--- src/rtl/cmp_pkg.sv ---
// Shared function codes, legacy result codes and parameter checks for the pipelined compare unit.
package cmp_pkg;

  localparam logic [2:0] FN_NOP     = 3'd0;
  localparam logic [2:0] FN_EQ      = 3'd1;
  localparam logic [2:0] FN_GT      = 3'd2;
  localparam logic [2:0] FN_LT      = 3'd3;
  localparam logic [2:0] FN_MIN     = 3'd4;
  localparam logic [2:0] FN_MAX     = 3'd5;
  localparam logic [2:0] FN_ABSDIFF = 3'd6;
  localparam logic [2:0] FN_TRACK   = 3'd7;

  localparam int unsigned RES_EQ = 1;
  localparam int unsigned RES_GT = 2;
  localparam int unsigned RES_LT = 3;

  function automatic bit stages_legal(input int stages);
    return (stages >= 1) && (stages <= 4);
  endfunction

endpackage

--- src/rtl/cmp_core.sv ---
// Combinational compare of one operand pair: eq/gt/lt plus min, max and absolute difference.
module cmp_core #(
  parameter int WIDTH = 16
) (
  input  logic [WIDTH-1:0] a,
  input  logic [WIDTH-1:0] b,
  input  logic             signed_mode,
  output logic             eq,
  output logic             gt,
  output logic             lt,
  output logic [WIDTH-1:0] min_val,
  output logic [WIDTH-1:0] max_val,
  output logic [WIDTH-1:0] abs_diff
);

  assign eq = (a == b);
  assign gt = signed_mode ? ($signed(a) > $signed(b)) : (a > b);
  assign lt = !eq && !gt;

  assign min_val = lt ? a : b;
  assign max_val = gt ? a : b;
  // Subtracting the smaller from the larger always fits in WIDTH unsigned bits.
  assign abs_diff = gt ? (a - b) : (b - a);

endmodule

--- src/rtl/cmp_unit_pipe.sv ---
// Pipelined compare unit: one op per cycle, result after STAGES cycles, plus a min/max tracker.
module cmp_unit_pipe
  import cmp_pkg::*;
#(
  parameter int WIDTH  = 16,
  parameter int STAGES = 2,
  parameter int CNT_W  = 8
) (
  input  logic             clk,
  input  logic             rst,
  input  logic             enable,
  input  logic             in_valid,
  input  logic [WIDTH-1:0] a,
  input  logic [WIDTH-1:0] b,
  input  logic [2:0]       func,
  input  logic             signed_mode,
  input  logic             track_clr,
  output logic             out_valid,
  output logic [WIDTH-1:0] cmp_out,
  output logic             cmp_flag,
  output logic [WIDTH-1:0] trk_min,
  output logic [WIDTH-1:0] trk_max,
  output logic [CNT_W-1:0] trk_cnt
);

  if (!stages_legal(STAGES)) begin : g_bad_stages
    $error("cmp_unit_pipe: STAGES must be in 1..4");
  end

  logic             accept;
  logic             track_op;
  logic             op_eq, op_gt, op_lt;
  logic [WIDTH-1:0] op_min, op_max, op_abs;
  logic [WIDTH-1:0] trk_lo, trk_hi;
  logic [WIDTH-1:0] res;

  logic [CNT_W-1:0] cnt_base, cnt_upd;
  logic             trk_first;
  logic [WIDTH-1:0] trk_min_d, trk_max_d;
  logic [CNT_W-1:0] trk_cnt_d;

  logic             vld_q [STAGES];
  logic [WIDTH-1:0] dat_q [STAGES];

  assign accept   = enable & in_valid;
  assign track_op = accept && (func == FN_TRACK);

  cmp_core #(.WIDTH(WIDTH)) u_op_core (
    .a(a), .b(b), .signed_mode(signed_mode),
    .eq(op_eq), .gt(op_gt), .lt(op_lt),
    .min_val(op_min), .max_val(op_max), .abs_diff(op_abs)
  );

  // Tracker path: one compare against the stored minimum, one against the stored maximum.
  cmp_core #(.WIDTH(WIDTH)) u_trk_lo (
    .a(a), .b(trk_min), .signed_mode(signed_mode),
    .eq(), .gt(), .lt(),
    .min_val(trk_lo), .max_val(), .abs_diff()
  );

  cmp_core #(.WIDTH(WIDTH)) u_trk_hi (
    .a(a), .b(trk_max), .signed_mode(signed_mode),
    .eq(), .gt(), .lt(),
    .min_val(), .max_val(trk_hi), .abs_diff()
  );

  // A clear in the same cycle as a sample makes that sample the first one.
  assign cnt_base  = track_clr ? '0 : trk_cnt;
  assign trk_first = (cnt_base == '0);
  assign cnt_upd   = (&cnt_base) ? cnt_base : cnt_base + 1'b1;

  always_comb begin
    // NOTE: every output gets a default first so no path can infer a latch.
    trk_min_d = track_clr ? '0 : trk_min;
    trk_max_d = track_clr ? '0 : trk_max;
    trk_cnt_d = cnt_base;
    if (track_op) begin
      trk_min_d = trk_first ? a : trk_lo;
      trk_max_d = trk_first ? a : trk_hi;
      trk_cnt_d = cnt_upd;
    end
  end

  always_comb begin
    res = '0;
    case (func)
      FN_EQ:      res = op_eq ? WIDTH'(RES_EQ) : '0;
      FN_GT:      res = op_gt ? WIDTH'(RES_GT) : '0;
      FN_LT:      res = op_lt ? WIDTH'(RES_LT) : '0;
      FN_MIN:     res = op_min;
      FN_MAX:     res = op_max;
      FN_ABSDIFF: res = op_abs;
      FN_TRACK:   res = WIDTH'(cnt_upd);
      default:    res = '0;
    endcase
  end

  always_ff @(posedge clk) begin
    // NOTE: registered state uses non-blocking assignments so every stage samples pre-edge values.
    if (rst) begin
      trk_min <= '0;
      trk_max <= '0;
      trk_cnt <= '0;
    end else begin
      trk_min <= trk_min_d;
      trk_max <= trk_max_d;
      trk_cnt <= trk_cnt_d;
    end
  end

  always_ff @(posedge clk) begin
    // NOTE: the data stages are reset too, so a flushed op can never leak onto cmp_out.
    if (rst) begin
      for (int i = 0; i < STAGES; i++) begin
        vld_q[i] <= 1'b0;
        dat_q[i] <= '0;
      end
    end else begin
      vld_q[0] <= accept;
      dat_q[0] <= accept ? res : '0;
      for (int i = 1; i < STAGES; i++) begin
        vld_q[i] <= vld_q[i-1];
        dat_q[i] <= dat_q[i-1];
      end
    end
  end

  assign out_valid = vld_q[STAGES-1];
  assign cmp_out   = dat_q[STAGES-1];
  assign cmp_flag  = vld_q[STAGES-1];

endmodule
--- config.mk ---
export PLATFORM = ihp-sg13g2
export DESIGN_NAME = cmp_unit_pipe
export DESIGN_NICKNAME = d
export VERILOG_FILES = /design/src/rtl/cmp_pkg.sv /design/src/rtl/cmp_core.sv /design/src/rtl/cmp_unit_pipe.sv
export SDC_FILE = /design/constraint.sdc
export NUM_CORES = 1
export LEC_CHECK = 0
export ABC_CLOCK_PERIOD_IN_PS = 4500
export BUFFER_PORTS_ARGS = -buffer_cell sg13g2_buf_2
export CORE_UTILIZATION = 65
export CTS_BUF_LIST = sg13g2_buf_4 sg13g2_buf_8 sg13g2_buf_16
export DETAILED_ROUTE_END_ITERATION = 10
export GPL_ROUTABILITY_DRIVEN = 0
export PLACE_DENSITY = 0.85
export SYNTH_ARGS = -nofsm -noshare
export SYNTH_HDL_FRONTEND = slang
export SYNTH_SLANG_ARGS = --single-unit
--- constraint.sdc ---
create_clock -name clk -period 4.5 [get_ports clk]
set_input_delay 0.9 -clock clk [delete_from_list [all_inputs] [get_ports clk]]
set_output_delay 0.9 -clock clk [all_outputs]
set_load 0.02 [all_outputs]
==> results_dict.tcl, run 1 <==
set metrics [dict create \
    status "finished with violations" \
    failed_checks "max-fanout violations" \
    period_needed_ps 3021 \
    route.metal3.wl_um 10810 \
    avgRoutedWirePerCell_um 24.77 \
    dpl.hpwl_um 20460 \
    cts.htree.levels 4 \
    grt_pass1_wl_um 40850 \
    critPathLaunchType "primary input" \
    drcViolationCount 0 \
    dieArea_sq_um 28520 \
    fin_util_pct 75.54 \
    vdd_drop_max_uv 2568 \
    core_area_sq_um 17650 \
    wl_metal2_um 12950 \
    timing.fmax_ghz 0.3310 \
    clk_pin_slew_ps 40 \
    postSynthCellCount 883 \
    skew_ps 16.12 \
    dr_wl_metal4_um 2006 \
    row_count 35 \
    synth.distinct_cells 36 \
    hold_viol 0 \
    netlist_top_cells_area "dfrbpq_1, o21ai_1, nand2_1, nor2b_1, mux2_1" \
    cts_tree "built" \
    tightest_slew_ps 559.3 \
    cts_setup_buffers 0 \
    critPathArrivalTime_ps 3340 \
    fillers 855 \
    clockBufferDepth 2 \
    cts_sinks 74 \
    syn-mean-instance-area_sq_um 13.20 \
    synth_area_sq_um 11650 \
    synth_area_leader_cell "dfrbpq_1" \
    critical_path_class "in -> reg" \
    dp_cells 1019 \
    crit_path_max_fanout 8 \
    layout.nets 1079 \
    place_area_sq_um 12560 \
    antenna_found_initial 0 \
    maxSlewViolCount 0 \
    fin_cells 1042 \
    synth_top_area_share_pct 31.11 \
    seq_area_frac_synth_pct 31.11 \
    fin_area_sq_um 13340 \
    numPortBuffers 98 \
    tapCellCount 0 \
    ant_nets 0 \
    vias 6784 \
    fin_setup_tns_ps 0 \
    die_h_um 168.9 \
    grt_max_degree 17 \
    antenna_cells 0 \
    period_share_pct 67.14 \
    grt_pass1_vias 6446 \
    synthFlopType "dfrbpq_1" \
    yosys_warnings 1 \
    cts_hold_buf 0 \
    drv_cap 0 \
    drt_wl_total_um 25810 \
    rsz0062_at_grt "no" \
    final_cell_mix "buf_2, nand2_1, o21ai_1, dfrbpq_1, tiehi" \
    grt_use_total_pct 12.34 \
    drive_above_1_share_pct 12.38 \
    power.density_nw_per_um2 147.6 \
    p_leak_uw 0.3402 \
    slew_headroom_pct 77.69 \
    final_common_cell "buf_2" \
    clock-root-buffer "buf_4" \
    min-delay-path-class "reg -> reg" \
    die_w_um 168.9 \
    drv_fanout 1 \
    via_per_inst 6.511 \
    numCtsBuffers 17 \
    final-setup-viol-count 0 \
    syn_to_final_growth_pct 14.45 \
    start_util_pct 66.00 \
    crit_path_end_kind "register" \
    insertion_delay_ps 470 \
    globalRoute.totalOverflow 0 \
    drt_iter0_drc 656 \
    cp_data_required_time_ps 4820 \
    r2r_slack_ps 2150 \
    post_cts_resized 0 \
    ioPinCount 99 \
    drtPass1Iterations 5 \
    yosys_register_bits 74 \
    finalPower_uw 1968 \
]
==> flip-flops by register name, indices dropped and copies added (netlist names) <==
name     count
dat_q       32
trk_cnt      8
trk_min     16
trk_max     16
vld_q        2
==> path summary, 6_finish.rpt <==
check / startpoint / to / depth (start not counted)
min reg2reg: dat_q[0][6] / dat_q[0][22] / 1
max: a[0] / dat_q[0][11] / 14
max reg2reg: trk_max[10] / trk_max[10] / 11
min: dat_q[0][6] / dat_q[0][22] / 1
==> worst max-delay path, cell delays in order <==
cell and delay (ps):
buf_2 90, buf_1 170, nand2b_1 150, a21oi_1 80
a21o_1 170, a221oi_1 370, a221oi_1 250, or4_1 290
mux2_1 170, buf_1 180, buf_1 220, mux2_1 170
nand2_1 50, o21ai_1 70
==> layout make-up <==
type	instances	area, sq um	share of cell area, %
inverter	39	212.3	1.592
clock buffer	17	740.3	5.551
tie	74	537.1	4.027
multi-input combinational	675	6871	51.52
sequential	74	3625	27.18
timing repair buffer	157	1317	9.878
clock inverter	6	32.66	0.2449
==> synth_stat cells (20+ instances only) <==
master,n
nand2_1,85
nor2b_1,64
nor2_1,54
a21oi_1,56
dfrbpq_1,74
mux2_1,29
buf_2,20
buf_1,57
nand4_1,35
a221oi_1,29
o21ai_1,85
nand2b_1,55
nand3_1,33
inv_1,39
==> through the flow <==
| stage | setup WS [ps] | hold slack [ps] |
|---|---|---|
| finish | 1479 | 248.8 |
| global route | 1369 | 236.9 |
| CTS | 1590 | 258.9 |
| detailed placement | 1103 | 249.4 |
| global placement | 1195 | 247.0 |
| floorplan | 1846 | 246.4 |
==> where the power goes <==
group	switching, uW	total [uW]	internal [uW]
logic	166	280	114
registers	2.38	900	898
clock network	240	788	548
==> metal layers <==
metal,track usage [%],share of wire (%),vias up
Metal3,18.22,42,380
Metal1,-,-,3343
Metal2,32.06,50,3054
Metal4,0.7210,7.8,7
Metal5,0,0.17,-
==> cell families (layout without fill, tap and decap cells) <==
| logic type | after synthesis | in the layout | synth area share, % |
|---|---|---|---|
| xor+xnor | 35 | 35 | 4.360 |
| flops | 74 | 74 | 31.11 |
| compound gates | 198 | 198 | 17.51 |
| mux | 29 | 29 | 4.516 |
| buf+inv | 133 | 219 | 9.857 |
| other cells | 1 | 74 | 0.06229 |
| simple gates | 413 | 413 | 32.58 |
Power figures use the tool's default switching activity.
==> run 2: changes to the inputs <==
- ABC_AREA: default -> 1
- ABC_CLOCK_PERIOD_IN_PS: 4500 -> 2500
- CORE_UTILIZATION: 65 -> 53
- PLACE_DENSITY: 0.85 -> 0.74
- clock period: 4.5 -> 2.5 ns (I/O delays scaled with it)
==> run 2 against run 1 <==
Effect of this change:
- the run still ends with max-fanout violations unresolved
- largest cell class unchanged
- flip-flop and latch count unchanged
- sequential share of layout area grew 1.9 points
- sequential power grew 80%
==> results_dict.tcl, run 2 <==
set metrics [dict create \
    crit_chain "buf_2 > inv_2 > nand2_2 > nand2_2 > inv_2 > nand2_2 > nor2_2 > nand2_1 > nand2_1 > nand2_1 > nand3_1 > nand2_2 > nand2_2 > nand3_1 > o21ai_1 > buf_2 > buf_1 > a22oi_1 > a21oi_1" \
    globalRoute.totalOverflow 0 \
    ys_top_cells_by_count "nand2_1, a21oi_1, inv_1, dfrbpq_1, nor2_1" \
    clock-root-buffer "buf_8" \
    cp_slowest_cell "nand3_1" \
    period_share_pct 83.69 \
    synth_top_area_share_pct 34.22 \
    drcViolationCount 0 \
    final-setup-viol-count 0 \
    clockBufferDepth 2 \
    synthFlopType "dfrbpq_1" \
    slew_headroom_pct 89.32 \
    reg_top3 "dat_q: 32 flops, trk_max: 16 flops, trk_min: 16 flops" \
    synth_area_leader_cell "dfrbpq_1" \
    postSynthCellCount 867 \
    grt_max_degree 17 \
    maxSlewViolCount 0 \
    cts_tree "built" \
    fin_area_sq_um 12460 \
    tightest_slew_ps 267.7 \
    fin_setup_tns_ps 0 \
    final_common_cell "nand2_1" \
    r2r_end "trk_max[14]" \
    skew_ps 4.817 \
    avgRoutedWirePerCell_um 21.29 \
    p_leak_uw 0.5119 \
    ioPinCount 99 \
    critPathTopFamily "simple AND/OR/NAND/NOR gates" \
    vdd_drop_max_uv 10250 \
    largest_reg_flops 32 \
    path_depth 19 \
    syn-mean-instance-area_sq_um 12.22 \
    cts_sinks 74 \
    place_area_sq_um 11680 \
    dieArea_sq_um 31110 \
    cpPeakStageDelay_ps 180 \
    power.density_nw_per_um2 273.0 \
    cp_data_required_time_ps 2660 \
    failed_checks "max-fanout violations" \
    drt_iter0_drc 361 \
    reg2regPathDepth 16 \
    synth_area_sq_um 10590 \
    timing.fmax_ghz 0.4780 \
    via_per_inst 5.621 \
    post_cts_resized 0 \
    crit_end "dat_q[0][14]" \
    critPathArrivalTime_ps 2250 \
    r2r_slack_ps 740 \
    start_util_pct 53.68 \
    rsz0062_at_grt "no" \
    hold_viol 0 \
    core_area_sq_um 19740 \
    drt_wl_total_um 22420 \
    final_cell_mix "nand2_1, inv_1, buf_2, a21oi_1" \
    fillers 1103 \
    ant_nets 0 \
    yosys_register_bits 74 \
    critical_path_class "in -> reg" \
    grt_use_total_pct 9.930 \
    cts_setup_buffers 0 \
    yosysMostFrequentCell "nand2_1" \
    critPathLaunchType "primary input" \
    critPathBufInv 5 \
    cpMostUsedCell "nand2_2" \
    drv_fanout 1 \
    period_needed_ps 2092 \
    insertion_delay_ps 290 \
    tapCellCount 0 \
    numCtsBuffers 17 \
    die_h_um 176.4 \
    vias 5919 \
    grt_pass1_wl_um 35860 \
    drv_cap 0 \
    clk_pin_slew_ps 30 \
    netlist_top_cells_area "dfrbpq_1, nand2_1, a21oi_1, nand3_1, inv_1" \
    cts.htree.levels 4 \
    row_count 37 \
    die_w_um 176.4 \
    seq_area_frac_synth_pct 34.22 \
    grt_pass1_vias 5870 \
    layout.nets 1090 \
    regMostFlops "dat_q" \
    drtPass1Iterations 4 \
    numPortBuffers 98 \
    antenna_found_initial 0 \
    synth.distinct_cells 35 \
    syn_to_final_growth_pct 17.59 \
    crit_path_end_kind "register" \
    startpoint "a[3]" \
    r2r_start "trk_max[11]" \
    yosys_warnings 1 \
    antenna_cells 0 \
    min-delay-path-class "reg -> reg" \
    status "finished with violations" \
    dpl.hpwl_um 18320 \
    cts_hold_buf 0 \
    drive_above_1_share_pct 19.85 \
    crit_path_max_fanout 8 \
]
==> run 2: area by class of cell <==
type | count | area, sq um | share of cell area (%)
timing repair buffer | 144 | 1230 | 9.875
tie | 74 | 537.1 | 4.311
inverter | 121 | 725.8 | 5.826
clock inverter | 6 | 32.66 | 0.2622
clock buffer | 17 | 749.3 | 6.015
sequential | 74 | 3625 | 29.10
multi-input combinational | 617 | 5558 | 44.61
==> run 2: metrics by stage <==
step / setup slack (ps) / util, % / instances / total power (uW) / hold WS, ps
2_1_floorplan: 545.2 / - / 940 / 1951 / 246.4
3_3_place_gp: 202.5 / 59.16 / 1030 / 2028 / 247.4
3_5_place_dp: 183.5 / 59.16 / 1030 / 2030 / 248.1
4_1_cts: 475.0 / 63.12 / 1053 / 3425 / 233.5
5_1_grt: 211.1 / 63.12 / 1053 / 3525 / 226.3
6_report: 407.9 / 63.12 / 1053 / 3401 / 253.0
==> run 2: report_power, final <==
part | internal, uW | switching, uW | total (uW)
logic | 135 | 266 | 401
registers | 1620 | 3.93 | 1620
clock network | 963 | 412 | 1380
total | 2720 | 682 | 3400
==> run 2: cells by family (layout without fill, tap and decap cells) <==
group	after synthesis	count (layout)	synth area share [%]
AOI/OAI and AO/OA	196	196	18.06
xor gates and xnor gates	7	7	0.9592
buffers and inverters	175	288	13.26
DFF	74	74	34.22
other	1	74	0.06851
and+or+nand+nor	414	414	33.43
==> run 2: how the worst min path moves through the flow <==
stage,slack (ps),from,to,cells after the start
2_1_floorplan,250,dat_q[0][0],dat_q[0][16],1
3_3_place_gp,250,dat_q[0][7],dat_q[0][23],1
3_5_place_dp,250,dat_q[0][6],dat_q[0][22],1
4_1_cts,230,dat_q[0][8],dat_q[0][24],1
5_1_grt,230,dat_q[0][14],dat_q[0][30],1
6_report,250,dat_q[0][14],dat_q[0][30],1
==> run 2: routing by layer <==
metal / routed length, um / vias to the layer above / track usage, % / part of all wire (%)
Metal1: - / 3145 / - / -
Metal3: 9584 / 160 / 15.24 / 43
Metal2: 11860 / 2614 / 25.61 / 53
Metal5: 0 / - / 0 / 0
Metal4: 979 / 0 / 0 / 4.4
==> run 3: changes to the inputs <==
- ABC_CLOCK_PERIOD_IN_PS: 2500 -> 1990
- CORE_UTILIZATION: 53 -> 59
- PLACE_DENSITY: 0.74 -> 0.79
- clock period: 2.5 -> 1.99 ns (I/O delays scaled with it)
==> run 3 against run 2 <==
Effect of this change:
- the run still ends with max-fanout violations unresolved
- largest power group unchanged
- worst setup slack worse by 150 ps
- hold slack worse by 90 ps
- cell area is 4.7% higher
- clock skew is 0.97 ps higher
- global-route usage is 1.4 points higher
- final cell count is 6.5% higher
==> results_dict.tcl, run 3 (synthesis gave the netlist of run 2 again) <==
set metrics [dict create \
    status "finished with violations" \
    failed_checks "max-fanout violations" \
    reg_top3 "dat_q: 32 flops, trk_max: 16 flops, trk_min: 16 flops" \
    numCtsBuffers 17 \
    vdd_drop_max_uv 4929 \
    fin_cells 1121 \
    fin_ws_ps 258.0 \
    min-delay-path-class "in -> reg" \
    rsz0062_at_grt "no" \
    critical_path_class "reg -> reg" \
    fin_setup_tns_ps 0 \
    cp_slowest_cell "dfrbpq_1" \
    largest_reg_flops 32 \
    cts_setup_buffers 0 \
    fin_util_pct 73.91 \
    numPortBuffers 98 \
    dieArea_sq_um 28560 \
    cts.htree.levels 4 \
    insertion_delay_ps 460 \
    drcViolationCount 0 \
    drt_wl_total_um 23530 \
    antenna_found_initial 0 \
    pre_cts_ws_ps -95.09 \
    dp_cells 1098 \
    core_area_sq_um 17650 \
    crit_path_max_fanout 7 \
    crit_end "dat_q[0][5]" \
    drtPass1Iterations 5 \
    tightest_slew_ps 325.5 \
    die_h_um 169 \
    ant_nets 0 \
    clk_pin_slew_ps 40 \
    crit_path_end_kind "register" \
    crit_chain "nor2b_2 > nand2_1 > nor2_1 > inv_1 > nor2_2 > nand2_1 > nor2_1 > inv_1 > nor2b_2 > nand2_2 > o21ai_1 > nand2_1 > inv_1 > a21oi_1 > o21ai_1 > a21oi_1 > nor2_1" \
    r2r_slack_ps 260 \
    ioPinCount 99 \
    regMostFlops "dat_q" \
    grt_pass1_vias 6073 \
    critPathTopFamily "simple AND/OR/NAND/NOR gates" \
    skew_ps 5.783 \
    post_cts_resized 0 \
    via_per_inst 5.622 \
    start_util_pct 60.01 \
    drv_fanout 1 \
    cp_data_required_time_ps 2320 \
    hold_path_depth 2 \
    syn_to_final_growth_pct 23.16 \
    hold_viol 0 \
    cts_tree "built" \
    dpl.hpwl_um 19270 \
    vias 6302 \
    critPathBufInv 3 \
    maxSlewViolCount 0 \
    final_common_cell "nand2_1" \
    clock-root-buffer "buf_4" \
    power.density_nw_per_um2 334.8 \
    tapCellCount 0 \
    p_leak_uw 0.3472 \
    cts_hold_buf 0 \
    critPathArrivalTime_ps 2060 \
    layout.nets 1158 \
    globalRoute.totalOverflow 0 \
    period_needed_ps 1732 \
    grt_max_degree 17 \
    r2r_start "trk_cnt[0]" \
    slew_headroom_pct 87.02 \
    grt_use_total_pct 11.30 \
    fillers 942 \
    antenna_cells 0 \
    clockBufferDepth 2 \
    grt_pass1_wl_um 37410 \
    drv_cap 0 \
    final_cell_mix "nand2_1, buf_2, inv_1, a21oi_1, buf_1" \
    final-setup-viol-count 0 \
    timing.fmax_ghz 0.5774 \
    row_count 35 \
    r2r_end "dat_q[0][5]" \
    cpPeakStageDelay_ps 220 \
    die_w_um 169 \
    avgRoutedWirePerCell_um 20.99 \
    cts_sinks 74 \
    path_depth 17 \
    startpoint "trk_cnt[0]" \
    critPathLaunchType "register" \
    period_share_pct 87.03 \
    drive_above_1_share_pct 19.80 \
    reg2regPathDepth 17 \
    drt_iter0_drc 407 \
]
-- run 3: changes by cell type in the layout (fill, tap and decap cells not counted) --
| cell | delta |
|---|---|
| buf_1 | +55 |
| buf_16 | +1 |
| buf_2 | +7 |
| buf_4 | +4 |
| buf_8 | +1 |
-- run 3: report_power, final --
part	internal, uW	switching, uW	total [uW]
clock	1240	528	1760
combinational	209	359	568
sequential	2030	4.80	2040
total	3470	893	4370
-- run 3: per-layer routing --
| layer | wire (um) | global-route usage, % | vias up |
|---|---|---|---|
| Metal5 | 3 | 0 | - |
| Metal1 | - | - | 3285 |
| Metal4 | 1274 | 0.1282 | 2 |
| Metal3 | 10020 | 16.97 | 230 |
| Metal2 | 12230 | 29.58 | 2785 |
-- run 3: area by class of cell --
| type | instances | area (sq um) | area share (%) |
|---|---|---|---|
| multi-input combinational | 617 | 5558 | 42.59 |
| sequential | 74 | 3625 | 27.78 |
| timing repair buffer | 212 | 1829 | 14.02 |
| clock buffer | 17 | 740.3 | 5.674 |
| inverter | 121 | 725.8 | 5.562 |
| tie | 74 | 537.1 | 4.116 |
| clock inverter | 6 | 32.66 | 0.2503 |
-- run 3: how the worst min path moves through the flow --
stage | from | end
after floorplan | dat_q[0][0] | dat_q[0][16]
after global placement | dat_q[0][9] | dat_q[0][25]
final | rst | trk_cnt[7]
after detailed placement | dat_q[0][12] | dat_q[0][28]
after CTS | enable | vld_q[0][0]
after global routing | enable | vld_q[0][0]
-- run 3: worst reg2reg max path, stage by stage (launching register included) --
cell      delay (ps)
dfrbpq_1         220
nor2b_2          150
nand2_1           80
nor2_1            90
inv_1             70
nor2_2           100
nand2_1           90
nor2_1            90
inv_1             70
nor2b_2           90
nand2_2          120
o21ai_1           80
nand2_1          100
inv_1             50
a21oi_1           40
o21ai_1           60
a21oi_1           60
nor2_1            60
-- run 3: per-stage QoR --
step / total power (uW) / cell area (sq um) / hold slack [ps]
floorplan: 2451 / 11120 / 246.4
global placement: 2601 / 12270 / 247.9
detailed placement: 2609 / 12270 / 250.1
CTS: 4385 / 13050 / 130.6
global route: 4531 / 13050 / 138.0
finish: 4368 / 13050 / 163.2
